This design was run with a modified .lib file in place of the original IHP SG13G2 PDK's. Gate delays, capacitances and power were changed (see the excerpt below), so these are not the results of the original IHP SG13G2. The PDK's .lef, .gds and wire RC files are unchanged.

File: src/rtl/uart_lite_16550.sv
// uart_lite_16550 - memory-mapped 8250/16550 register subset UART (8N1).
//
// Purpose: a small UART slave for the bus fabric. It provides a TX FIFO, a
// 16x-oversampled receiver with a single holding register, a programmable
// baud divisor and a level interrupt. Registers sit on 32-bit word
// boundaries; only addr[4:2] selects a register.
//
// Ports:
//   clk      system clock
//   rst_n    synchronous active-low reset
//   req      access request, held until ready
//   we       1 = write, 0 = read
//   addr     byte address; addr[4:2] selects the register
//   wdata    write data; the register byte is wdata[7:0]
//   wstrb    write strobes; a write takes effect only when wstrb[0] = 1
//   rdata    {24'h0, reg}; valid while ready = 1
//   ready    single-cycle completion pulse, one cycle after accept
//   uart_tx  serial output, idle high
//   uart_rx  serial input, asynchronous
//   irq      level interrupt, registered
module uart_lite_16550 #(
    parameter int          TX_DEPTH    = 16,
    parameter logic [15:0] DEFAULT_DIV = 16'd27
) (
    input  logic        clk,
    input  logic        rst_n,
    input  logic        req,
    input  logic        we,
    input  logic [31:0] addr,
    input  logic [31:0] wdata,
    input  logic [3:0]  wstrb,
    output logic [31:0] rdata,
    output logic        ready,
    output logic        uart_tx,
    input  logic        uart_rx,
    output logic        irq
);
    localparam int PW = $clog2(TX_DEPTH);

    typedef enum logic [1:0] {TX_IDLE, TX_START, TX_DATA, TX_STOP} tx_state_t;
    typedef enum logic [1:0] {RX_IDLE, RX_START, RX_DATA, RX_STOP} rx_state_t;

    // Register file
    logic [7:0]  dll_reg, dlm_reg, lcr_reg, mcr_reg, scr_reg, rbr_reg;
    logic [1:0]  ier_reg;
    logic        dr_reg, oe_reg, fe_reg;
    logic        ready_reg, irq_reg, uart_tx_reg;
    logic [31:0] rdata_reg;

    // TX FIFO
    logic [7:0]  fifo_mem [TX_DEPTH];
    logic [PW-1:0] wr_ptr_reg, rd_ptr_reg;
    logic [PW:0] count_reg;

    // Baud generator
    logic [15:0] baud_cnt_reg;

    // TX machine
    tx_state_t   tx_state_reg, tx_state_next;
    logic [3:0]  tx_cnt_reg, tx_cnt_next;
    logic [2:0]  tx_bit_reg, tx_bit_next;
    logic [7:0]  tx_shift_reg, tx_shift_next;
    logic        tx_pop;

    // RX machine
    rx_state_t   rx_state_reg, rx_state_next;
    logic [3:0]  rx_cnt_reg, rx_cnt_next;
    logic [2:0]  rx_bit_reg, rx_bit_next;
    logic [7:0]  rx_shift_reg, rx_shift_next;
    logic        rx_sync1_reg, rx_sync2_reg, rx_prev_reg;
    logic        rx_done;

    // Bus decode
    logic [2:0]  reg_sel;
    logic        dlab, accept, wr_en, rd_en;
    logic        thr_push, fifo_clr, rx_clr, rbr_pop, lsr_rd, div_wr;
    logic        fifo_empty, fifo_full, thre, temt;
    logic [15:0] div_val, div_eff;
    logic        tick16;
    logic [7:0]  lsr_val, iir_val, rd_byte;

    assign reg_sel    = addr[4:2];
    assign dlab       = lcr_reg[7];
    assign accept     = req & ~ready_reg;
    assign wr_en      = accept & we & wstrb[0];
    assign rd_en      = accept & ~we;
    assign fifo_empty = (count_reg == '0);
    assign fifo_full  = (count_reg == (PW+1)'(TX_DEPTH));
    assign thr_push   = wr_en && reg_sel == 3'd0 && !dlab && !fifo_full;
    assign fifo_clr   = wr_en && reg_sel == 3'd2 && wdata[2];
    assign rx_clr     = wr_en && reg_sel == 3'd2 && wdata[1];
    assign rbr_pop    = rd_en && reg_sel == 3'd0 && !dlab;
    assign lsr_rd     = rd_en && reg_sel == 3'd5;
    assign div_wr     = wr_en && dlab && (reg_sel == 3'd0 || reg_sel == 3'd1);
    assign thre       = fifo_empty;
    assign temt       = fifo_empty && (tx_state_reg == TX_IDLE);

    // Upper address/data bits and upper strobes carry no meaning here.
    logic unused_bits;
    assign unused_bits = ^{addr[31:5], addr[1:0], wdata[31:8], wstrb[3:1]};

    // Baud tick: a zero divisor behaves like one (tick every cycle).
    assign div_val = {dlm_reg, dll_reg};
    assign div_eff = (div_val == 16'd0) ? 16'd1 : div_val;
    assign tick16  = (baud_cnt_reg == div_eff - 16'd1);

    always_ff @(posedge clk) begin
        if (!rst_n || div_wr) baud_cnt_reg <= 16'd0;
        else if (tick16)      baud_cnt_reg <= 16'd0;
        else                  baud_cnt_reg <= baud_cnt_reg + 16'd1;
    end

    // FIFO storage and pointers. A clear empties the queue; a byte already
    // loaded into the shifter still goes out.
    always_ff @(posedge clk) begin
        if (thr_push) fifo_mem[wr_ptr_reg] <= wdata[7:0];
    end

    always_ff @(posedge clk) begin
        if (!rst_n || fifo_clr) begin
            wr_ptr_reg <= '0;
            rd_ptr_reg <= '0;
            count_reg  <= '0;
        end else begin
            if (thr_push) wr_ptr_reg <= wr_ptr_reg + PW'(1);
            if (tx_pop)   rd_ptr_reg <= rd_ptr_reg + PW'(1);
            count_reg <= count_reg + (PW+1)'(thr_push) - (PW+1)'(tx_pop);
        end
    end

    // TX state register; serial output is registered from the current state.
    always_ff @(posedge clk) begin
        if (!rst_n) begin
            tx_state_reg <= TX_IDLE;
            tx_cnt_reg   <= 4'd0;
            tx_bit_reg   <= 3'd0;
            tx_shift_reg <= 8'd0;
            uart_tx_reg  <= 1'b1;
        end else begin
            tx_state_reg <= tx_state_next;
            tx_cnt_reg   <= tx_cnt_next;
            tx_bit_reg   <= tx_bit_next;
            tx_shift_reg <= tx_shift_next;
            uart_tx_reg  <= (tx_state_reg == TX_START) ? 1'b0 :
                            (tx_state_reg == TX_DATA)  ? tx_shift_reg[0] : 1'b1;
        end
    end

    // TX next state. At the end of a stop bit a waiting byte goes straight
    // into its start bit so back-to-back frames have no idle gap.
    always_comb begin
        tx_state_next = tx_state_reg;
        tx_cnt_next   = tx_cnt_reg;
        tx_bit_next   = tx_bit_reg;
        tx_shift_next = tx_shift_reg;
        tx_pop        = 1'b0;
        if (tick16) begin
            case (tx_state_reg)
                TX_IDLE: begin
                    if (!fifo_empty) begin
                        tx_pop        = 1'b1;
                        tx_shift_next = fifo_mem[rd_ptr_reg];
                        tx_cnt_next   = 4'd0;
                        tx_state_next = TX_START;
                    end
                end
                TX_START: begin
                    tx_cnt_next = tx_cnt_reg + 4'd1;
                    if (tx_cnt_reg == 4'd15) begin
                        tx_bit_next   = 3'd0;
                        tx_state_next = TX_DATA;
                    end
                end
                TX_DATA: begin
                    tx_cnt_next = tx_cnt_reg + 4'd1;
                    if (tx_cnt_reg == 4'd15) begin
                        tx_shift_next = {1'b0, tx_shift_reg[7:1]};
                        tx_bit_next   = tx_bit_reg + 3'd1;
                        if (tx_bit_reg == 3'd7) tx_state_next = TX_STOP;
                    end
                end
                default: begin
                    tx_cnt_next = tx_cnt_reg + 4'd1;
                    if (tx_cnt_reg == 4'd15) begin
                        if (!fifo_empty) begin
                            tx_pop        = 1'b1;
                            tx_shift_next = fifo_mem[rd_ptr_reg];
                            tx_state_next = TX_START;
                        end else begin
                            tx_state_next = TX_IDLE;
                        end
                    end
                end
            endcase
        end
    end

    // RX synchronizer and state register.
    always_ff @(posedge clk) begin
        if (!rst_n) begin
            rx_sync1_reg <= 1'b1;
            rx_sync2_reg <= 1'b1;
            rx_prev_reg  <= 1'b1;
            rx_state_reg <= RX_IDLE;
            rx_cnt_reg   <= 4'd0;
            rx_bit_reg   <= 3'd0;
            rx_shift_reg <= 8'd0;
        end else begin
            rx_sync1_reg <= uart_rx;
            rx_sync2_reg <= rx_sync1_reg;
            rx_prev_reg  <= rx_sync2_reg;
            rx_state_reg <= rx_state_next;
            rx_cnt_reg   <= rx_cnt_next;
            rx_bit_reg   <= rx_bit_next;
            rx_shift_reg <= rx_shift_next;
        end
    end

    // RX next state: the start bit is re-checked 8 ticks after the falling
    // edge (its middle); every later sample is 16 ticks on, i.e. mid-bit.
    always_comb begin
        rx_state_next = rx_state_reg;
        rx_cnt_next   = rx_cnt_reg;
        rx_bit_next   = rx_bit_reg;
        rx_shift_next = rx_shift_reg;
        rx_done       = 1'b0;
        case (rx_state_reg)
            RX_IDLE: begin
                if (rx_prev_reg && !rx_sync2_reg) begin
                    rx_cnt_next   = 4'd0;
                    rx_state_next = RX_START;
                end
            end
            RX_START: begin
                if (tick16) begin
                    rx_cnt_next = rx_cnt_reg + 4'd1;
                    if (rx_cnt_reg == 4'd7) begin
                        rx_cnt_next   = 4'd0;
                        rx_bit_next   = 3'd0;
                        rx_state_next = rx_sync2_reg ? RX_IDLE : RX_DATA;
                    end
                end
            end
            RX_DATA: begin
                if (tick16) begin
                    rx_cnt_next = rx_cnt_reg + 4'd1;
                    if (rx_cnt_reg == 4'd15) begin
                        rx_shift_next = {rx_sync2_reg, rx_shift_reg[7:1]};
                        rx_bit_next   = rx_bit_reg + 3'd1;
                        if (rx_bit_reg == 3'd7) rx_state_next = RX_STOP;
                    end
                end
            end
            default: begin
                if (tick16) begin
                    rx_cnt_next = rx_cnt_reg + 4'd1;
                    if (rx_cnt_reg == 4'd15) begin
                        rx_done       = 1'b1;
                        rx_state_next = RX_IDLE;
                    end
                end
            end
        endcase
    end

    // Status and configuration registers. A byte arriving in the same cycle
    // as an RBR pop wins: DR stays set and no overrun is flagged.
    always_ff @(posedge clk) begin
        if (!rst_n) begin
            dll_reg <= DEFAULT_DIV[7:0];
            dlm_reg <= DEFAULT_DIV[15:8];
            ier_reg <= 2'd0;
            lcr_reg <= 8'd0;
            mcr_reg <= 8'd0;
            scr_reg <= 8'd0;
            rbr_reg <= 8'd0;
            dr_reg  <= 1'b0;
            oe_reg  <= 1'b0;
            fe_reg  <= 1'b0;
        end else begin
            if (wr_en) begin
                case (reg_sel)
                    3'd0: if (dlab) dll_reg <= wdata[7:0];
                    3'd1: if (dlab) dlm_reg <= wdata[7:0];
                          else      ier_reg <= wdata[1:0];
                    3'd3: lcr_reg <= wdata[7:0];
                    3'd4: mcr_reg <= wdata[7:0];
                    3'd7: scr_reg <= wdata[7:0];
                    default: ;
                endcase
            end
            if (rbr_pop) dr_reg <= 1'b0;
            if (lsr_rd) begin
                oe_reg <= 1'b0;
                fe_reg <= 1'b0;
            end
            if (rx_clr) begin
                dr_reg <= 1'b0;
                oe_reg <= 1'b0;
            end
            if (rx_done) begin
                rbr_reg <= rx_shift_reg;
                dr_reg  <= 1'b1;
                if (dr_reg && !rbr_pop && !rx_clr) oe_reg <= 1'b1;
                if (!rx_sync2_reg)                 fe_reg <= 1'b1;
            end
        end
    end

    // Read mux
    assign lsr_val = {1'b0, temt, thre, 1'b0, fe_reg, 1'b0, oe_reg, dr_reg};
    assign iir_val = (ier_reg[0] && dr_reg) ? 8'hC4 :
                     (ier_reg[1] && thre)   ? 8'hC2 : 8'hC1;

    always_comb begin
        rd_byte = 8'h00;
        case (reg_sel)
            3'd0: rd_byte = dlab ? dll_reg : rbr_reg;
            3'd1: rd_byte = dlab ? dlm_reg : {6'd0, ier_reg};
            3'd2: rd_byte = iir_val;
            3'd3: rd_byte = lcr_reg;
            3'd4: rd_byte = mcr_reg;
            3'd5: rd_byte = lsr_val;
            3'd7: rd_byte = scr_reg;
            default: rd_byte = 8'h00;
        endcase
    end

    // Bus response and interrupt
    always_ff @(posedge clk) begin
        if (!rst_n) begin
            ready_reg <= 1'b0;
            rdata_reg <= 32'd0;
            irq_reg   <= 1'b0;
        end else begin
            ready_reg <= accept;
            if (accept) rdata_reg <= we ? 32'd0 : {24'd0, rd_byte};
            irq_reg <= (ier_reg[0] & dr_reg) | (ier_reg[1] & thre);
        end
    end

    assign rdata   = rdata_reg;
    assign ready   = ready_reg;
    assign uart_tx = uart_tx_reg;
    assign irq     = irq_reg;

endmodule

File: config.mk
export PLATFORM = ihp-sg13g2
export DESIGN_NAME = uart_lite_16550
export DESIGN_NICKNAME = d
export VERILOG_FILES = /design/src/rtl/uart_lite_16550.sv
export SDC_FILE = /design/constraint.sdc
export NUM_CORES = 1
export LEC_CHECK = 0
export BUFFER_PORTS_ARGS = -buffer_cell sg13g2_buf_2
export CORE_MARGIN = 25
export CORE_UTILIZATION = 45
export DETAILED_ROUTE_END_ITERATION = 8
export LIB_FILES = /design/modified/sg13g2_stdcell_typ_1p20V_25C.lib
export PLACE_DENSITY_LB_ADDON = 0.1
export SLEW_MARGIN = 20
export SYNTH_ARGS = -nofsm -noshare
export SYNTH_HDL_FRONTEND = slang
export SYNTH_SLANG_ARGS = --single-unit
File: constraint.sdc
create_clock -name clk -period 2.4 [get_ports clk]
set_clock_uncertainty 0.2 [all_clocks]
set_input_delay 0.12 -clock clk [delete_from_list [all_inputs] [get_ports clk]]
set_output_delay 0.12 -clock clk [all_outputs]
set_load 0.02 [all_outputs]
File: ihp-sg13g2_excerpts/config.mk
# From ihp-sg13g2/config.mk (excerpt)
# The design's config.mk overrides what is set with ?=.
export DONT_USE_CELLS += \
sg13g2_lgcp_1 \
sg13g2_sighold \
sg13g2_slgcp_1 \
sg13g2_dfrbp_2
export MIN_ROUTING_LAYER    ?= Metal2
export MAX_ROUTING_LAYER    ?= Metal5
File: ihp-sg13g2_excerpts/tech.lef
# From ihp-sg13g2/lef/sg13g2_tech.lef (excerpt)
LAYER Metal1
  TYPE ROUTING ;
  DIRECTION HORIZONTAL ;
  PITCH 0.42 ;
  WIDTH 0.16 ;
END Metal1
LAYER Metal2
  TYPE ROUTING ;
  DIRECTION VERTICAL ;
  PITCH 0.48 ;
  WIDTH 0.20 ;
END Metal2
LAYER Metal3
  TYPE ROUTING ;
  DIRECTION HORIZONTAL ;
  PITCH 0.42 ;
  WIDTH 0.20 ;
END Metal3
LAYER Metal4
  TYPE ROUTING ;
  DIRECTION VERTICAL ;
  PITCH 0.48 ;
  WIDTH 0.20 ;
END Metal4
LAYER Metal5
  TYPE ROUTING ;
  DIRECTION HORIZONTAL ;
  PITCH 0.42 ;
  WIDTH 0.20 ;
END Metal5
# From ihp-sg13g2/lef/sg13g2_stdcell.lef (excerpt)
SITE CoreSite
  CLASS CORE ;
  SIZE 0.48 BY 3.78 ;
END CoreSite
File: ihp-sg13g2_excerpts/setRC.tcl
# From ihp-sg13g2/setRC.tcl (excerpt)
# kohm/um and pF/um, for estimates until the routed wires are extracted.
set_layer_rc -layer Metal2 -resistance 2.53519E-03 -capacitance 1.69121E-04
set_layer_rc -layer Metal3 -resistance 1.54329E-03 -capacitance 1.82832E-04
set_layer_rc -layer Metal4 -resistance 6.31424E-04 -capacitance 1.66454E-04
set_layer_rc -layer Metal5 -resistance 6.84051E-04 -capacitance 8.57431E-05
set_wire_rc -signal -resistance 2.07259E-03 -capacitance 1.73072E-04
set_wire_rc -clock -resistance 2.48603E-03 -capacitance 1.44812E-04
File: ihp-sg13g2_excerpts/modified/cells.lib
/* Modified .lib (not the original IHP SG13G2 values) */
/* Excerpt of the modified library that the flow read. Cells: for some kinds of gate, the type with
   the most instances after synthesis (run 1). It also covers part of the worst setup path after
   synthesis (run 1). Some of that path's arcs have their delay table, with only the index points
   near the path's slews and loads. Where several tables fit an arc's edges, the slowest sets its
   delay; tables that set no delay on this path are left out. Further tables are examples, with
   their first few index points only. Everything else is left out. */
/* /design/modified/sg13g2_stdcell_typ_1p20V_25C.lib (modified) */
library (sg13g2_stdcell_typ_1p20V_25C) {
  delay_model : table_lookup;
  capacitive_load_unit (1,pf);
  leakage_power_unit : "1pW";
  time_unit : "1ns";
  voltage_unit : "1V";
  input_threshold_pct_fall : 50;
  input_threshold_pct_rise : 50;
  nom_voltage : 1.2;
  output_threshold_pct_fall : 50;
  output_threshold_pct_rise : 50;
  slew_lower_threshold_pct_fall : 20;
  slew_lower_threshold_pct_rise : 20;
  slew_upper_threshold_pct_fall : 80;
  slew_upper_threshold_pct_rise : 80;
  power_lut_template (POWER_7x7ds1) {
    variable_1 : input_transition_time;
    variable_2 : total_output_net_capacitance;
  }
  lu_table_template (TIMING_DELAY_7x7ds1) {
    variable_1 : input_net_transition;
    variable_2 : total_output_net_capacitance;
  }
  power_lut_template (passive_POWER_7x1ds1) {
    variable_1 : input_transition_time;
  }
  cell (sg13g2_a21oi_1) {
    area : 9.072;
    cell_leakage_power : 323.97;
    pin (Y) {
      direction : "output";
      function : "!((A1*A2)+B1)";
      max_capacitance : 0.3;
    }
    pin (A1) {
      direction : "input";
      capacitance : 0.00430991;
    }
    pin (A2) {
      direction : "input";
      capacitance : 0.00436077;
    }
    pin (B1) {
      direction : "input";
      capacitance : 0.00411595;
    }
  }
  cell (sg13g2_a22oi_1) {
    area : 10.8486;
    pin (Y) {
      direction : "output";
      function : "!((A1*A2)+(B1*B2))";
      max_capacitance : 0.3;
      timing () {
        related_pin : "B2";
        timing_sense : negative_unate;
        timing_type : combinational;
        when : "(A1 * !A2)";
        cell_rise (TIMING_DELAY_7x7ds1) {
          index_1 ("0.0186, 0.0966");
          index_2 ("0.001, 0.0234");
          values ( \
            "0.0439891, 0.163163", \
            "0.0690465, 0.194988" \
          );
        }
      }
    }
    pin (A1) {
      direction : "input";
      capacitance : 0.00443816;
    }
    pin (A2) {
      direction : "input";
      capacitance : 0.00442684;
    }
    pin (B1) {
      direction : "input";
      capacitance : 0.00434415;
    }
    pin (B2) {
      direction : "input";
      capacitance : 0.00431201;
    }
  }
  cell (sg13g2_and2_1) {
    area : 9.072;
    cell_leakage_power : 306.87;
    pin (X) {
      direction : "output";
      function : "(A*B)";
      max_capacitance : 0.3;
      timing () {
        related_pin : "A";
        timing_sense : positive_unate;
        timing_type : combinational;
        cell_rise (TIMING_DELAY_7x7ds1) {
          index_1 ("0.0186, 0.0966");
          index_2 ("0.001, 0.0234, 0.039");
          values ( \
            "0.0709383, 0.144538, 0.1913", \
            "0.105381, 0.180022, 0.226703" \
          );
        }
      }
    }
    pin (A) {
      direction : "input";
      capacitance : 0.00343246;
    }
    pin (B) {
      direction : "input";
      capacitance : 0.00342376;
    }
  }
  cell (sg13g2_buf_1) {
    area : 7.2576;
    cell_leakage_power : 173.198;
    pin (X) {
      direction : "output";
      function : "A";
      max_capacitance : 0.3;
      timing () {
        related_pin : "A";
        timing_sense : positive_unate;
        timing_type : combinational;
        cell_fall (TIMING_DELAY_7x7ds1) {
          index_1 ("0.0186, 0.0966");
          index_2 ("0.001, 0.0234, 0.039, 0.0648");
          values ( \
            "0.0384698, 0.0787604, 0.104225, 0.146123", \
            "0.0624013, 0.103759, 0.129272, 0.171203" \
          );
        }
      }
      internal_power () {
        related_pin : "A";
        rise_power (POWER_7x7ds1) {
          index_1 ("0.0186, 0.0966");
          index_2 ("0.001, 0.0234, 0.039");
          values ( \
            "0.00617157, 0.00661437, 0.006603", \
            "0.00587849, 0.00624144, 0.00632438" \
          );
        }
      }
    }
    pin (A) {
      direction : "input";
      capacitance : 0.00334982;
    }
  }
  cell (sg13g2_dfrbpq_1) {
    area : 48.9888;
    cell_leakage_power : 684.091;
    pin (Q) {
      direction : "output";
      function : "IQ";
      max_capacitance : 0.3;
      timing () {
        related_pin : "CLK";
        timing_sense : non_unate;
        timing_type : rising_edge;
        cell_fall (TIMING_DELAY_7x7ds1) {
          index_1 ("0.0186, 0.0966");
          index_2 ("0.0234, 0.039");
          values ( \
            "0.263489, 0.307101", \
            "0.311035, 0.35482" \
          );
        }
      }
    }
    pin (CLK) {
      direction : "input";
      capacitance : 0.00390525;
      internal_power () {
        rise_power (passive_POWER_7x1ds1) {
          index_1 ("0.0186, 0.0966, 0.174");
          values ( \
            "0.0174539, 0.0168436, 0.0168853" \
          );
        }
      }
    }
    pin (D) {
      direction : "input";
      capacitance : 0.00200166;
    }
    pin (RESET_B) {
      direction : "input";
      capacitance : 0.00717219;
    }
    ff (IQ,IQN) {
      clear : "RESET_B'";
      clocked_on : "CLK";
      next_state : "D";
    }
  }
  cell (sg13g2_inv_1) {
    area : 5.4432;
    cell_leakage_power : 122.226;
    pin (Y) {
      direction : "output";
      function : "!(A)";
      max_capacitance : 0.3;
      timing () {
        related_pin : "A";
        timing_sense : negative_unate;
        timing_type : combinational;
        cell_rise (TIMING_DELAY_7x7ds1) {
          index_1 ("0.0186, 0.0966");
          index_2 ("0.001, 0.0234");
          values ( \
            "0.024472, 0.101027", \
            "0.0474017, 0.151581" \
          );
        }
      }
    }
    pin (A) {
      direction : "input";
      capacitance : 0.00306817;
    }
  }
  cell (sg13g2_mux2_1) {
    area : 18.144;
    cell_leakage_power : 546.873;
    pin (X) {
      direction : "output";
      function : "(!S*A0)+(S*A1)";
      max_capacitance : 0.3;
      timing () {
        related_pin : "A0";
        timing_sense : positive_unate;
        timing_type : combinational;
        cell_rise (TIMING_DELAY_7x7ds1) {
          index_1 ("0.0186, 0.0966");
          index_2 ("0.001, 0.0234, 0.039");
          values ( \
            "0.0583219, 0.110455, 0.143224", \
            "0.0845385, 0.136917, 0.169757" \
          );
        }
      }
      internal_power () {
        related_pin : "S";
        rise_power (POWER_7x7ds1) {
          index_1 ("0.0186, 0.0966");
          index_2 ("0.001, 0.0234");
          values ( \
            "0.0137967, 0.0143752", \
            "0.0136579, 0.014207" \
          );
        }
      }
    }
    pin (A0) {
      direction : "input";
      capacitance : 0.0035313;
    }
    pin (A1) {
      direction : "input";
      capacitance : 0.00366345;
    }
    pin (S) {
      direction : "input";
      capacitance : 0.00641389;
    }
  }
  cell (sg13g2_nand2_1) {
    area : 7.2576;
    cell_leakage_power : 221.8;
    pin (Y) {
      direction : "output";
      function : "!(A*B)";
      max_capacitance : 0.3;
      timing () {
        related_pin : "A";
        timing_sense : negative_unate;
        timing_type : combinational;
        cell_rise (TIMING_DELAY_7x7ds1) {
          index_1 ("0.0186, 0.0966, 0.174");
          index_2 ("0.001, 0.0234, 0.039");
          values ( \
            "0.0188559, 0.072094, 0.10798", \
            "0.0362756, 0.107496, 0.144662", \
            "0.0449688, 0.135546, 0.17715" \
          );
        }
      }
    }
    pin (A) {
      direction : "input";
      capacitance : 0.00305909;
    }
    pin (B) {
      direction : "input";
      capacitance : 0.00315681;
    }
  }
  cell (sg13g2_nor2_1) {
    area : 7.2576;
    cell_leakage_power : 179.944;
    pin (Y) {
      direction : "output";
      function : "!(A+B)";
      max_capacitance : 0.3;
      timing () {
        related_pin : "A";
        timing_sense : negative_unate;
        timing_type : combinational;
        cell_rise (TIMING_DELAY_7x7ds1) {
          index_1 ("0.0186, 0.0966");
          index_2 ("0.001, 0.0234");
          values ( \
            "0.0419479, 0.172917", \
            "0.0656106, 0.20404" \
          );
        }
      }
    }
    pin (A) {
      direction : "input";
      capacitance : 0.00322312;
    }
    pin (B) {
      direction : "input";
      capacitance : 0.0030942;
    }
  }
  cell (sg13g2_o21ai_1) {
    area : 9.072;
    cell_leakage_power : 290.006;
    pin (Y) {
      direction : "output";
      function : "!((A1+A2)*B1)";
      max_capacitance : 0.3;
      timing () {
        related_pin : "B1";
        timing_sense : negative_unate;
        timing_type : combinational;
        when : "(!A1 * A2)";
        cell_fall (TIMING_DELAY_7x7ds1) {
          index_1 ("0.0186, 0.0966");
          index_2 ("0.001, 0.0234");
          values ( \
            "0.0210674, 0.0865405", \
            "0.0354099, 0.113784" \
          );
        }
      }
    }
    pin (A1) {
      direction : "input";
      capacitance : 0.00465274;
    }
    pin (A2) {
      direction : "input";
      capacitance : 0.00461003;
    }
    pin (B1) {
      direction : "input";
      capacitance : 0.00442929;
    }
  }
  cell (sg13g2_or3_1) {
    area : 12.7008;
    pin (X) {
      direction : "output";
      function : "(A+B+C)";
      max_capacitance : 0.3;
      timing () {
        related_pin : "B";
        timing_sense : positive_unate;
        timing_type : combinational;
        cell_fall (TIMING_DELAY_7x7ds1) {
          index_1 ("0.0186, 0.0966, 0.174");
          index_2 ("0.001, 0.0234");
          values ( \
            "0.153728, 0.243713", \
            "0.187526, 0.277832", \
            "0.212603, 0.304807" \
          );
        }
      }
    }
    pin (A) {
      direction : "input";
      capacitance : 0.00342438;
    }
    pin (B) {
      direction : "input";
      capacitance : 0.00333647;
    }
    pin (C) {
      direction : "input";
      capacitance : 0.00317207;
    }
  }
  cell (sg13g2_or4_1) {
    area : 14.5152;
    cell_leakage_power : 232.084;
    pin (X) {
      direction : "output";
      function : "(A+B+C+D)";
      max_capacitance : 0.3;
    }
    pin (A) {
      direction : "input";
      capacitance : 0.00341596;
    }
    pin (B) {
      direction : "input";
      capacitance : 0.00329624;
    }
    pin (C) {
      direction : "input";
      capacitance : 0.00325299;
    }
    pin (D) {
      direction : "input";
      capacitance : 0.00314462;
    }
  }
  cell (sg13g2_tiehi) {
    area : 7.2576;
    cell_leakage_power : 105.1;
    pin (L_HI) {
      direction : "output";
      function : "1";
    }
  }
  cell (sg13g2_xnor2_1) {
    area : 14.5152;
    cell_leakage_power : 338.895;
    pin (Y) {
      direction : "output";
      function : "!(A^B)";
      max_capacitance : 0.3;
      timing () {
        related_pin : "A";
        timing_sense : non_unate;
        timing_type : combinational;
        cell_rise (TIMING_DELAY_7x7ds1) {
          index_1 ("0.0186, 0.0966");
          index_2 ("0.001, 0.0234, 0.039");
          values ( \
            "0.0435169, 0.149132, 0.221078", \
            "0.0655502, 0.174866, 0.247103" \
          );
        }
      }
    }
    pin (A) {
      direction : "input";
      capacitance : 0.00702724;
    }
    pin (B) {
      direction : "input";
      capacitance : 0.00636039;
    }
  }
}
Results with the modified .lib:
; ---- After elaboration in Yosys (flattened, before gate mapping)
; Memories as Yosys holds them, arrays and structs flattened. A register that Yosys moved wholly into a read port is not among the register bits.
; Cells that the tools add are included.
[classes]
bitwise = 11
eq_ne = 27
reduce_logical = 54
addsub = 10
muxes = 66
[op_table]
columns = cell, n
row1 = 8-bit one-hot mux with 7 select lines, 1
row2 = 8-bit 2-to-1 mux, 6
row3 = 4-bit 2-to-1 mux, 8
row4 = 2-bit 2-to-1 mux, 15
row5 = 8-bit one-hot mux with 3 select lines, 1
row6 = 1-bit 2-to-1 mux, 21
row7 = 3-bit 2-to-1 mux, 7
row8 = 1-bit logical AND, 17
row9 = 16-bit by 1-bit adder with 16-bit output (second input constant), 1
row10 = 4-bit by 1-bit adder with 4-bit output (second input constant), 4
row11 = 16-bit equality test, 1
row12 = 16-bit logical NOT, 1
row13 = 16-bit 2-to-1 mux, 1
row14 = 16-bit by 1-bit subtractor with 16-bit output (second input constant), 1
row15 = 3-bit equality test (second input constant), 5
row16 = 3-bit AND reduction, 5
row17 = 2-bit inequality test (second input constant), 7
row18 = 2-bit one-hot mux with 3 select lines, 2
row19 = 3-bit one-hot mux with 2 select lines, 2
row20 = 4-bit equality test (second input constant), 2
row21 = 4-bit one-hot mux with 2 select lines, 1
row22 = 2-bit AND reduction, 4
row23 = 4-bit AND reduction, 2
row24 = 8-bit AND reduction, 1
row25 = other kinds (25), 52
[word_totals]
inputBits = 73
register_bits = 154
mem_count = 1
word_cells = 198
ramBits = 128
[memory_table]
columns = name, depth, width, read_ports, rd_ports_with_merged_regs, write_ports, line_no
row1 = fifo_mem, 16, 8, 1, 1, 1, 51  ; logic [7:0] fifo_mem [TX_DEPTH];

; ---- Logic depth before layout (Yosys ltp)
; Gate-level depths: netlist (run 1).
[depth]
ltp_word = 10
ltp_mapped = 13

; ---- Worst setup path after synthesis (run 1)
; No wires, ideal clock.
[synth_path]
path_type = register -> register
startpoint = reg dll_reg[1]
endpoint = reg rx_state_reg[0]
stages_incl_launch_ff = 12
setup_time_ns = 0.173
t_arrival_ns = 1.822
setup_slack_ns = 0.205
cell_sequence = dfrbpq_1 > or3_1 > buf_1 > or4_1 > or3_1 > a22oi_1 > o21ai_1 > buf_1 > or3_1 > buf_4 > or4_1 > a221oi_1
[synth_via]
elab_chain_cells = 6
elab_cells_between_ends = 8
classes_between = add/sub (1) / eq/ne (3) / mux (1) / reduce/logical (3)
[synth_rtl]
columns = item, line_no
row1 = "start, declared", 44  ; logic [7:0] dll_reg, dlm_reg, lcr_reg, mcr_reg, scr_reg, rbr_reg;
row2 = "start signal, assigned", 270  ; dll_reg <= DEFAULT_DIV[7:0];
row3 = "start signal, assigned", 283  ; 3'd0: if (dlab) dll_reg <= wdata[7:0];
row4 = 16-bit logical NOT, 104  ; assign div_eff = (div_val == 16'd0) ? 16'd1 : div_val;
row5 = 16-bit 2-to-1 mux (*), 104
row6 = 16-bit by 1-bit subtractor with 16-bit output (*), 105  ; assign tick16 = (baud_cnt_reg == div_eff - 16'd1);
row7 = 16-bit equality test (*), 105
row8 = 2-bit inequality test (no line) / 2-bit nonzero test (equally long branches), -
row9 = 8-bit AND reduction (no line) (*), -
row10 = "end signal, assigned", 212  ; rx_state_reg <= rx_state_next;
row11 = "end, declared", 66  ; rx_state_t rx_state_reg, rx_state_next;
; Every way passes the cells marked *; elsewhere a longest branch is shown, timed or not.
; A chain may end at the register's enable or synchronous reset.

; ---- Final worst setup path (run 1)
[layout_path]
startpoint = reg dll_reg[3]
endpoint = reg baud_cnt_reg[7]
[layout_via]
elab_chain_cells = 5
[layout_rtl]
columns = item, line_no
row1 = 16-bit logical NOT, 104
row2 = 16-bit 2-to-1 mux (*), 104
row3 = 16-bit by 1-bit subtractor with 16-bit output (*), 105
row4 = 16-bit equality test (*), 105
row5 = 2-bit OR reduction (no line) (*), -
row6 = "end signal, assigned", 110  ; else baud_cnt_reg <= baud_cnt_reg + 16'd1;
row7 = "end, declared", 56  ; logic [15:0] baud_cnt_reg;
; Marked as above.

; ---- The excerpt's cells in the synthesized netlist (run 1)
[synth_cells_by_type]
columns = lib_cell, n, total_area_um2
row1 = dfrbpq_1, 262, 12835.1
row2 = mux2_1, 165, 2993.8
row3 = buf_1, 113, 820.1
row4 = nand2_1, 96, 696.7
row5 = nor2_1, 81, 587.9
row6 = a21oi_1, 74, 671.3
row7 = o21ai_1, 54, 489.9
row8 = and2_1, 47, 426.4
row9 = inv_1, 38, 206.8
row10 = a22oi_1, 24, 260.4
row11 = xnor2_1, 20, 290.3
row12 = or4_1, 9, 130.6
row13 = or3_1, 5, 63.5
row14 = tiehi, 1, 7.3
row15 = types not in the excerpt (21), 310, 4465.2
row16 = all cells, 1299, 24945.3

; ---- Cell delays on the worst setup path before layout (run 1)
; No wires, ideal clock.
[synth_launch]
path_type = register -> register
launch_clock_arrival_ns = 0.0000
[synth_arcs]
columns = lib_cell, arc, edge_in_out, input_slew_ns, fanout, load_cap_pF, arc_delay_ns
row1 = dfrbpq_1, CLK->Q, rise->fall, 0.0000, 7, 0.0259, 0.2591
row2 = or3_1, B->X, fall->fall, 0.1084, 1, 0.0033, 0.2007
row3 = buf_1, A->X, fall->fall, 0.0432, 9, 0.0316, 0.1001
row4 = or4_1, D->X, fall->fall, 0.0763, 2, 0.0076, 0.2228
row5 = or3_1, B->X, fall->fall, 0.0685, 1, 0.0042, 0.1883
row6 = a22oi_1, B2->Y, fall->rise, 0.0458, 1, 0.0046, 0.0720
row7 = o21ai_1, B1->Y, rise->fall, 0.0721, 1, 0.0033, 0.0386
row8 = buf_1, A->X, fall->fall, 0.0304, 9, 0.0403, 0.1102
row9 = or3_1, B->X, fall->fall, 0.0951, 1, 0.0052, 0.2040
row10 = buf_4, A->X, fall->fall, 0.0495, 10, 0.0404, 0.0765
row11 = or4_1, A->X, fall->fall, 0.0334, 1, 0.0042, 0.2444
row12 = a221oi_1, B1->Y, fall->rise, 0.0553, 1, 0.0020, 0.1052
[synth_capture]
t_arrival_ns = 1.8218
required_ns = 2.0269
setup_slack_ns = 0.2051

Results with the modified .lib:
==> metrics.cfg, run 1 <==
[pwr]
p_clk_frac = 0.324
p_seq_frac = 0.650
peakVddDrop_mv = 13.5
p_per_area_nw_per_um2 = 490
combPwrFrac = 0.026
p_sw_frac = 0.140
switching_power_w = 0.00204
intPower_w = 0.0125
p_leak_nw = 3040

[floorplanning]
core_um2 = 54100
ioPinCount = 108
die_y_um = 285
fp-row-count = 61
dieArea_um2 = 81500
nWellTaps = 0
start_util = 0.461
die_w_um = 285

[global_route]
grt_pass1_vias = 10500
grt_max_degree = 9
grt_usage = 0.0761
overflow = 0
grt_first_pass_wirelength_mm = 73.0
grt_antenna_before_repair = 0

[yosys]
synth_seq_cells = 262
synthDistinctLibCells = 35
yosysSeqAreaShare = 0.515
syn_area_per_cell_um2 = 19.2
yosysWarnings = 1
synthFlopType = dfrbpq_1
syn_area_um2 = 24900
synth_cells = 1299

[route]
vias_per_cell = 5.84
wl_metal3_mm = 20.1
dr.pass1.iters = 5
ant_nets = 0
totalWireLength_mm = 47.0
wl_metal4_um = 684
vias = 9942
avgRoutedWirePerCell_um = 27.6
drtIter0Drc = 445
wl_metal2_mm = 26.3
remaining_drc_errors = 0

[worst_setup_path]
crit_required_ns = 2.29
crit_type = reg -> reg
path_max_fanout = 8
end_kind = flip-flop
worstPathArrival_ns = 2.14
crit_path_start_kind = flip-flop

[sta]
drv_fanout = 0
setup_tns_ns = 0
finalHoldViolCount = 0
period_needed_ns = 2.25
worst_slack_ns = 0.150
hold_ws_ns = 0.0471
finalMaxSlewViolations = 0
maxSlewHeadroom = 0.800
rsz0062_at_grt = no
worstMarginPinSlew_ns = 0.500
setup_viol = 0
fmax_mhz = 444
post-route-period-util = 0.938

[clock_network]
clock_tree.root_cell = buf_8
max-clock-path-buffers = 3
clkLatencyLatePin_ns = 0.25
cts-htree-levels = 3
cts.sinks = 262
cts_buffers = 42
clk_pin_slew_ns = 0.02
cts_tree = built

[job]
maxCapViolCount = 0

[place]
io_buffers = 27
pre_cts_slack_ns = 0.0185
dp_hpwl_mm = 34.7
gp_congestion = 0.499

[layout]
nets = 1768
syn2layout_area_growth_pct = 18.8
drive_gt1_frac = 0.0617
final_util = 0.548
num-fill-cells = 2914
num_antenna_cells = 0
largest_register_ffs = 128

[min_path]
hp-class = in -> reg

[status]
status = complete, no violations

## synth_stat cells (all sizes together), types with 4 or more instances
library cell / n / area, µm²
nor3: 31 / 339
a22oi: 24 / 260
nor2: 81 / 588
xor2: 14 / 203
and2: 47 / 426
and4: 4 / 58.1
a21o: 17 / 216
buf: 133 / 1050
o21ai: 54 / 490
or2: 6 / 54.4
nand4: 23 / 250
nand2b: 42 / 381
nand3b: 9 / 114
inv: 38 / 207
nor4: 18 / 261
nand2: 96 / 697
nand3: 52 / 472
or4: 9 / 131
and3: 10 / 127
or3: 5 / 63.5
mux4: 39 / 1490
mux2: 165 / 2990
a21oi: 75 / 686
xnor2: 20 / 290
dfrbpq: 262 / 12800
a221oi: 7 / 102
nor2b: 16 / 145
## cell families after synthesis
family,synth area share
DFF,0.515
buffers and inverters,0.0506
and+or+nand+nor,0.165
muxes,0.180
other,0.000582
xor gates and xnor gates,0.0198
AOI/OAI and AO/OA,0.0703
## power groups by stage
stage,Sequential (W),Combinational (W),Clock (W)
finish,0.00943,0.000375,0.00470
global route,0.00943,0.000415,0.00490
CTS,0.00943,0.000370,0.00474
detailed placement,0.00949,0.000355,0
global placement,0.00949,0.000354,0
floorplan,0.00949,0.000277,0
## path summary, 6_finish.rpt
path                                         startpoint                    endpoint  slack (ns)  cells past startpoint
worst max-delay path            dll_reg[3]$_SDFFE_PN1P_  baud_cnt_reg[7]$_SDFF_PP0_        0.15                     13
worst min-delay path                            addr[4]       rdata[0]$_SDFFE_PN0P_        0.05                      5
worst max register to register  dll_reg[3]$_SDFFE_PN1P_  baud_cnt_reg[7]$_SDFF_PP0_        0.15                     13
worst min register to register  rx_sync1_reg$_SDFF_PN1_     rx_sync2_reg$_SDFF_PN1_        0.11                      1
## cell usage in the layout (no fill, tap or decap)
cell / Yosys / final
a21oi_1: 74 / 74
nand3_1: 52 / 52
inv_2: 0 / 1
buf_1: 113 / 150
xor2_1: 14 / 14
nand4_1: 23 / 23
nor3_1: 23 / 23
nor2_1: 81 / 81
buf_4: 3 / 3
mux4_1: 39 / 39
a221oi_1: 7 / 7
or2_1: 6 / 6
nand2b_1: 42 / 42
a22oi_1: 24 / 24
mux2_1: 165 / 165
a21oi_2: 1 / 1
o21ai_1: 54 / 54
nor3_2: 8 / 8
nand3b_1: 9 / 9
nor4_2: 6 / 6
inv_1: 38 / 38
nor4_1: 12 / 12
dlygate4sd3_1: 0 / 11
and3_1: 10 / 10
dfrbpq_1: 262 / 262
buf_2: 16 / 37
buf_8: 0 / 9
and4_1: 4 / 4
tiehi: 1 / 262
or3_1: 5 / 5
tielo: 1 / 24
a21o_1: 17 / 17
xnor2_1: 20 / 20
or4_1: 9 / 9
buf_16: 1 / 40
nand2_1: 96 / 96
and2_1: 47 / 47
nor2b_1: 16 / 16
## critical path: stages (launching register included)
cell and delay (ns):
dfrbpq_1 0.24, nor4_2 0.17, buf_1 0.13, and4_1 0.19, buf_2 0.10, or3_1 0.13
nand4_1 0.18, nand3_1 0.06, buf_2 0.09, nor3_2 0.04, buf_1 0.07, or4_1 0.31
buf_2 0.11, nor2_1 0.06
## per-stage QoR
step / total power (W) / instances / instance area, µm²
CTS: 0.0145 / 1696 / 29600
global route: 0.0147 / 1701 / 29600
detailed placement: 0.00985 / 1635 / 27400
finish: 0.0145 / 1701 / 29600
floorplan: 0.00977 / 1583 / 27000
global placement: 0.00985 / 1635 / 27400
## metal layers
metal   up-vias  global-route usage  share of wire
Metal1     5301                   -              -
Metal2     4504               0.193           0.56
Metal3      135               0.119           0.43
Metal4        2                   0          0.015
Metal5        -                   0        0.00070
## area by class of cell
cell class	instances	area, µm²	area share
multi-input combinational	864	10800	0.366
tie	286	2080	0.0700
clock inverter	1	7.26	0.000245
inverter	38	207	0.00698
sequential	262	12800	0.433
timing repair buffer	201	1650	0.0556
clock buffer	49	2030	0.0684
## repair_timing
item / in CTS / in global routing
setup buffers: 0 / 5
hold buffers: 11 / 0
gates resized for setup: 0 / 2
endpoints found under the setup margin: 0 / 25
hold endpoints to repair: 48 / 0
(Power assumes the default switching activity.)
==> inputs of run 2 (changes only) <==
- CTS_BUF_LIST: not set -> sg13g2_buf_16
Results with the modified .lib:
==> run 2 against run 1 <==
  * Sequential share of layout area shrank 0.28 points
  * Sequential cell count stayed put
  * Critical path type unchanged
  * Highest routed layer unchanged
  * Worst setup slack better by 0.011 ns
  * Largest cell class unchanged
==> metrics.cfg, run 2 (synthesis gave the netlist of run 1 again) <==
[floorplanning]
die_w_um = 285  ; unchanged
dieArea_um2 = 81500  ; unchanged
core_um2 = 54100  ; unchanged
fp-row-count = 61  ; unchanged
die_y_um = 285  ; unchanged
nWellTaps = 0  ; unchanged
ioPinCount = 108  ; unchanged
start_util = 0.461  ; unchanged

[sta]
finalHoldViolCount = 0  ; unchanged
setup_viol = 0  ; unchanged
fmax_mhz = 447  ; was 444 MHz
worstMarginPinSlew_ns = 0.492  ; was 0.500 ns
finalMaxSlewViolations = 0  ; unchanged
period_needed_ns = 2.24  ; was 2.25 ns
drv_fanout = 0  ; unchanged
maxSlewHeadroom = 0.804  ; was 0.800
hold_ws_ns = 0.0490  ; was 0.0471 ns
post-route-period-util = 0.933  ; was 0.938

[job]
maxCapViolCount = 0  ; unchanged

[min_path]
hp-class = in -> reg  ; unchanged

[place]
dp_hpwl_mm = 34.7  ; unchanged
dp_cells = 1635  ; unchanged
dpl-instance-area_um2 = 27400  ; unchanged
gp_congestion = 0.499  ; unchanged
io_buffers = 27  ; unchanged

[clock_network]
cts-htree-levels = 3  ; unchanged
cts_buffers = 42  ; unchanged
cts_tree = built  ; unchanged
cts.sinks = 262  ; unchanged
clk_pin_slew_ns = 0.02  ; about the same
clkLatencyLatePin_ns = 0.21  ; was 0.25 ns
max-clock-path-buffers = 3  ; unchanged
clock_tree.root_cell = buf_16  ; was buf_8

[pwr]
p_per_area_nw_per_um2 = 499  ; was 490 nW/µm²
p_clk_frac = 0.340  ; was 0.324
p_leak_nw = 3030  ; was 3040 nW
combPwrFrac = 0.025  ; was 0.026
peakVddDrop_mv = 27.5  ; was 13.5 mV
intPower_w = 0.0128  ; was 0.0125 W
switching_power_w = 0.00209  ; was 0.00204 W
p_seq_frac = 0.634  ; was 0.650
p_sw_frac = 0.141  ; was 0.140
total_power_w = 0.0149  ; was 0.0145 W

[layout]
drive_gt1_frac = 0.0617  ; unchanged
final_util = 0.551  ; was 0.548
finish.instance_area_um2 = 29800  ; was 29600 µm²
largest_register_ffs = 128  ; unchanged
num_antenna_cells = 0  ; unchanged
final_cell_mix = dfrbpq_1, tiehi, mux2_1, buf_1, nand2_1  ; unchanged
syn2layout_area_growth_pct = 19.6  ; was 18.8%
nets = 1768  ; unchanged
final_cell_count_no_fill = 1701  ; unchanged

[global_route]
grtUsagemetal2 = 0.193  ; about the same
grt_antenna_before_repair = 0  ; unchanged
grt.metal4_usage = 0  ; unchanged
overflow = 0  ; unchanged
grt_max_degree = 9  ; unchanged
grt_pass1_vias = 10500  ; about the same
grt_busiest_layer = Metal2  ; unchanged
grt_usage = 0.0762  ; was 0.0761
grt_first_pass_wirelength_mm = 73.1  ; was 73.0 mm
metal3_usage = 0.119  ; about the same

[route]
vias_per_cell = 5.87  ; was 5.84
ant_nets = 0  ; unchanged
remaining_drc_errors = 0  ; unchanged
dr.pass1.iters = 4  ; was 5
totalWireLength_mm = 47.1  ; was 47.0 mm
avgRoutedWirePerCell_um = 27.7  ; was 27.6 µm
vias = 9982  ; was 9942
drtIter0Drc = 441  ; was 445

[worst_setup_path]
crit_type = reg -> reg  ; unchanged
end_kind = flip-flop  ; unchanged
path_buf_inv = 5  ; unchanged
worstPathArrival_ns = 2.10  ; was 2.14 ns
cp_slowest_cell = or4_1  ; unchanged
crit_required_ns = 2.26  ; was 2.29 ns
cpPeakStageDelay_ns = 0.32  ; was 0.31 ns
critical_path.top_delay_family = simple AND/OR/NAND/NOR gates  ; unchanged
path_max_fanout = 8  ; unchanged
crit_path_start_kind = flip-flop  ; unchanged
cp_cell_sequence = nor4_2 > buf_1 > and4_1 > buf_2 > or4_1 > nand4_1 > nand3_1 > buf_4 > nor3_2 > buf_1 > or4_1 > buf_2 > nor2_1  ; was nor4_2 > buf_1 > and4_1 > buf_2 > or3_1 > nand4_1 > nand3_1 > buf_2 > nor3_2 > buf_1 > or4_1 > buf_2 > nor2_1

[status]
status = complete, no violations  ; unchanged

## run 2: worst paths after layout
| path | start | to | slack [ns] | cells past startpoint |
|---|---|---|---|---|
| setup reg to reg | dll_reg[3]$_SDFFE_PN1P_ | baud_cnt_reg[4]$_SDFF_PP0_ | 0.16 | 13 |
| setup / recovery | dll_reg[3]$_SDFFE_PN1P_ | baud_cnt_reg[4]$_SDFF_PP0_ | 0.16 | 13 |
| hold reg to reg | rx_sync1_reg$_SDFF_PN1_ | rx_sync2_reg$_SDFF_PN1_ | 0.11 | 1 |
| hold / removal | req | rdata[0]$_SDFFE_PN0P_ | 0.05 | 4 |
## run 2: layer usage
layer / wire length (µm) / part of all wire
Metal5: 4 / 0.000085
Metal3: 20200 / 0.43
Metal2: 26100 / 0.55
Metal4: 794 / 0.017
## run 2: stage by stage
stage | TNS (ns) | setup slack [ns]
floorplan | 0 | 0.205
global placement | 0 | 0.0517
detailed placement | 0 | 0.0185
CTS | 0 | 0.0170
global route | -0.00353 | -0.00254
finish | 0 | 0.161
## run 2: area by class of cell
type	instances	area [µm²]
Clock buffer	49	2220
Clock inverter	1	7.26
Fill cell	2902	24300
Inverter	38	207
Multi-Input combinational cell	864	10800
Sequential cell	262	12800
Tie cell	286	2080
Timing Repair Buffer	201	1640
## run 2: power by group through the flow
stage / clock [W] / combinational (W) / sequential [W]
3_3_place_gp: 0 / 0.000354 / 0.00949
5_1_grt: 0.00526 / 0.000414 / 0.00943
4_1_cts: 0.00511 / 0.000369 / 0.00943
2_1_floorplan: 0 / 0.000277 / 0.00949
3_5_place_dp: 0 / 0.000355 / 0.00949
6_report: 0.00506 / 0.000375 / 0.00944
## run 2: tightest hold or removal path, delay by kind of cell
kind	cells	cell delay, ns
compound gates	1	0.05
simple gates	2	0.20
buf+inv	1	0.04
## run 2: what timing repair did
action | CTS | global route
endpoints found under the setup margin | 3 | 21
gates resized for setup | 0 | 2
cloned | 0 | 0
hold buffers | 10 | 0
pin swaps | 1 | 4
hold endpoints to repair | 34 | 0
setup buffers | 2 | 4
==> inputs of run 3 (changes only) <==
- CORE_UTILIZATION: 45 -> 60
- REMOVE_ABC_BUFFERS: not set -> 1
Results with the modified .lib:
==> run 3 against run 2 <==
  * First-iteration DRC count up 76%
  * Critical path depth decreased by 2
  * Final cell count increased by 0.76%
  * Clock-buffer cell count unchanged
  * Maximum frequency down 1.4%
  * Largest cell class unchanged
  * Largest power group unchanged
==> metrics.cfg, run 3 (synthesis gave the netlist of run 1 again) <==
[min_path]
min-delay-start = wdata[1]  ; was req
min_path_cells = 4  ; unchanged
min_to = oe_reg$_SDFF_PN0_  ; was rdata[0]$_SDFFE_PN0P_
hp-class = in -> reg  ; unchanged

[worst_setup_path]
critical_path.top_delay_family = simple AND/OR/NAND/NOR gates  ; unchanged
end_kind = flip-flop  ; unchanged
r2r_setup_slack_ns = 0.13  ; was 0.16 ns
worstPathArrival_ns = 2.10  ; about the same
crit_required_ns = 2.23  ; was 2.26 ns
path_buf_inv = 3  ; was 5
cp_slowest_cell = or4_1  ; unchanged
r2r-start = dll_reg[5]$_SDFFE_PN0P_  ; was dll_reg[3]$_SDFFE_PN1P_
crit_type = reg -> reg  ; unchanged
reg2reg_to = rx_state_reg[0]$_SDFFE_PN0P_  ; was baud_cnt_reg[4]$_SDFF_PP0_
reg2reg_depth = 11  ; was 13
cpPeakStageDelay_ns = 0.27  ; was 0.32 ns
crit_path_start_kind = flip-flop  ; unchanged
path_max_fanout = 5  ; was 8
cp_cell_sequence = nor4_2 > buf_1 > nand3_1 > buf_1 > or4_1 > a21oi_1 > nand4_1 > buf_2 > or3_1 > or4_1 > a221oi_1  ; was nor4_2 > buf_1 > and4_1 > buf_2 > or4_1 > nand4_1 > nand3_1 > buf_4 > nor3_2 > buf_1 > or4_1 > buf_2 > nor2_1

[status]
status = complete, no violations  ; unchanged

[sta]
rsz0062_at_grt = no
worst_slack_ns = 0.128  ; was 0.161 ns
worstMarginPinSlew_ns = 0.531  ; was 0.492 ns
post-route-period-util = 0.947  ; was 0.933
fmax_mhz = 440  ; was 447 MHz
period_needed_ns = 2.27  ; was 2.24 ns
setup_viol = 0  ; unchanged
finalHoldViolCount = 0  ; unchanged
drv_fanout = 0  ; unchanged
finalMaxSlewViolations = 0  ; unchanged
maxSlewHeadroom = 0.788  ; was 0.804

[route]
totalWireLength_mm = 46.0  ; was 47.1 mm
wl_metal4_mm = 1.98  ; was 794 µm
ant_nets = 0  ; unchanged
dr.pass1.iters = 5  ; was 4
vias_per_cell = 6.05  ; was 5.87
wl_metal2_mm = 26.0  ; was 26.1 mm
remaining_drc_errors = 0  ; unchanged
drtIter0Drc = 777  ; was 441
vias = 10400  ; was 9982
wl_metal3_mm = 18.0  ; was 20.2 mm
avgRoutedWirePerCell_um = 26.8  ; was 27.7 µm

[floorplanning]
ioPinCount = 108  ; unchanged
fp-row-count = 53  ; was 61
nWellTaps = 0  ; unchanged
core_um2 = 40700  ; was 54100 µm²
dieArea_um2 = 64500  ; was 81500 µm²
die_w_um = 254  ; was 285 µm
start_util = 0.613  ; was 0.461
die_y_um = 254  ; was 285 µm

[pwr]
p_sw_frac = 0.139  ; was 0.141
peakVddDrop_mv = 13.8  ; was 27.5 mV
p_clk_frac = 0.338  ; was 0.340
total_power_w = 0.0148  ; was 0.0149 W
switching_power_w = 0.00206  ; was 0.00209 W
p_seq_frac = 0.636  ; was 0.634
p_leak_nw = 1540  ; was 3030 nW
p_per_area_nw_per_um2 = 496  ; was 499 nW/µm²
combPwrFrac = 0.026  ; was 0.025
intPower_w = 0.0128  ; about the same

[job]
maxCapViolCount = 0  ; unchanged

[global_route]
grt_pass1_vias = 10400  ; was 10500
metal3_usage = 0.131  ; was 0.119
grtUsagemetal2 = 0.256  ; was 0.193
grt_busiest_layer = Metal2  ; unchanged
grt.metal4_usage = 0.00147  ; was 0
overflow = 0  ; unchanged
grt_max_degree = 9  ; unchanged
grt_usage = 0.0938  ; was 0.0762
grt_first_pass_wirelength_mm = 72.0  ; was 73.1 mm
grt_antenna_before_repair = 0  ; unchanged

[clock_network]
clkLatencyLatePin_ns = 0.21  ; about the same
max-clock-path-buffers = 3  ; unchanged
clock_tree.root_cell = buf_16  ; unchanged
cts_tree = built  ; unchanged
cts-htree-levels = 3  ; unchanged
cts.sinks = 262  ; unchanged
cts_buffers = 42  ; unchanged
clk_pin_slew_ns = 0.02  ; about the same

[layout]
num_antenna_cells = 0  ; unchanged
final_cell_mix = dfrbpq_1, tiehi, mux2_1, buf_1, nand2_1  ; unchanged
nets = 1781  ; was 1768
regArea_um2 = 12800  ; unchanged
final_util = 0.736  ; was 0.551
drive_gt1_frac = 0.0642  ; was 0.0617
num-fill-cells = 1719  ; was 2902
syn2layout_area_growth_pct = 20.0  ; was 19.6%
multi_input_area_um2 = 10800  ; about the same
largest_register_ffs = 128  ; unchanged

[place]
dp_hpwl_mm = 34.3  ; was 34.7 mm
pre_cts_slack_ns = 0.0353  ; was 0.0185 ns
io_buffers = 27  ; unchanged
gp_congestion = 0.483  ; was 0.499

run 3: cell types whose count changed in the layout (fill, tap and decap cells not counted), sizes merged:
cell,previous run,this run
dlygate4sd3,10,11
buf,240,252
run 3: through the flow:
step / hold slack, ns / instance area (µm²) / cells / TNS [ns]
2_1_floorplan: -0.00858 / 26000 / 1450 / -29.60
5_1_grt: 0.0369 / 29900 / 1714 / 0
3_3_place_gp: 0.0685 / 27500 / 1646 / 0
3_5_place_dp: 0.0687 / 27500 / 1646 / 0
6_report: 0.0268 / 29900 / 1714 / 0
4_1_cts: 0.0258 / 29900 / 1707 / 0
run 3: worst max-delay path by stage:
stage                                   endpoint  slack (ns)  cells after the start                     from
finish              rx_state_reg[0]$_SDFFE_PN0P_        0.13                     11  dll_reg[5]$_SDFFE_PN0P_
detailed placement  rx_state_reg[0]$_SDFFE_PN0P_        0.04                      8  dlm_reg[0]$_SDFFE_PN0P_
global route        rx_state_reg[1]$_SDFFE_PN0P_       0.004                     12  dll_reg[3]$_SDFFE_PN1P_
floorplan            baud_cnt_reg[10]$_SDFF_PP0_       -0.77                      8  dll_reg[3]$_SDFFE_PN1P_
global placement    rx_state_reg[0]$_SDFFE_PN0P_         0.1                      8  dll_reg[0]$_SDFFE_PN1P_
CTS                 rx_state_reg[1]$_SDFFE_PN0P_        0.03                      9  dlm_reg[0]$_SDFFE_PN0P_
run 3: worst reg2reg max path, delay by kind of cell, from the launching register on:
kind | cells | stage delay (ns)
AND/OR/NAND/NOR | 6 | 1.14
buffers and inverters | 3 | 0.33
flip-flops | 1 | 0.23
AO/OA/AOI/OAI | 2 | 0.20
run 3: power groups by stage:
stage                     combinational (W)  sequential (W)  clock [W]
final                              0.000383         0.00944    0.00502
after global routing               0.000417         0.00944    0.00521
after CTS                          0.000370         0.00944    0.00505
after detailed placement           0.000355         0.00950          0
after global placement             0.000351         0.00949          0
after floorplan                    0.000224         0.00949          0
run 3: area by class of cell:
type                            count  share of cell area
Timing Repair Buffer              214              0.0585
Clock buffer                       49              0.0742
Sequential cell                   262               0.429
Multi-Input combinational cell    864               0.362
Clock inverter                      1            0.000242
Tie cell                          286              0.0693
Inverter                           38             0.00691
run 3: timing repair:
item | in CTS | in global routing
endpoints found under the hold margin | 50 | 0
endpoints found under the setup margin | 0 | 35
gates resized for setup | 0 | 3
setup buffers | 0 | 7
hold buffers | 11 | 0
run 3: routing by layer:
metal	share of wire	up-vias
Metal1	-	5335
Metal5	0	-
Metal4	0.043	0
Metal2	0.57	4739
Metal3	0.39	294
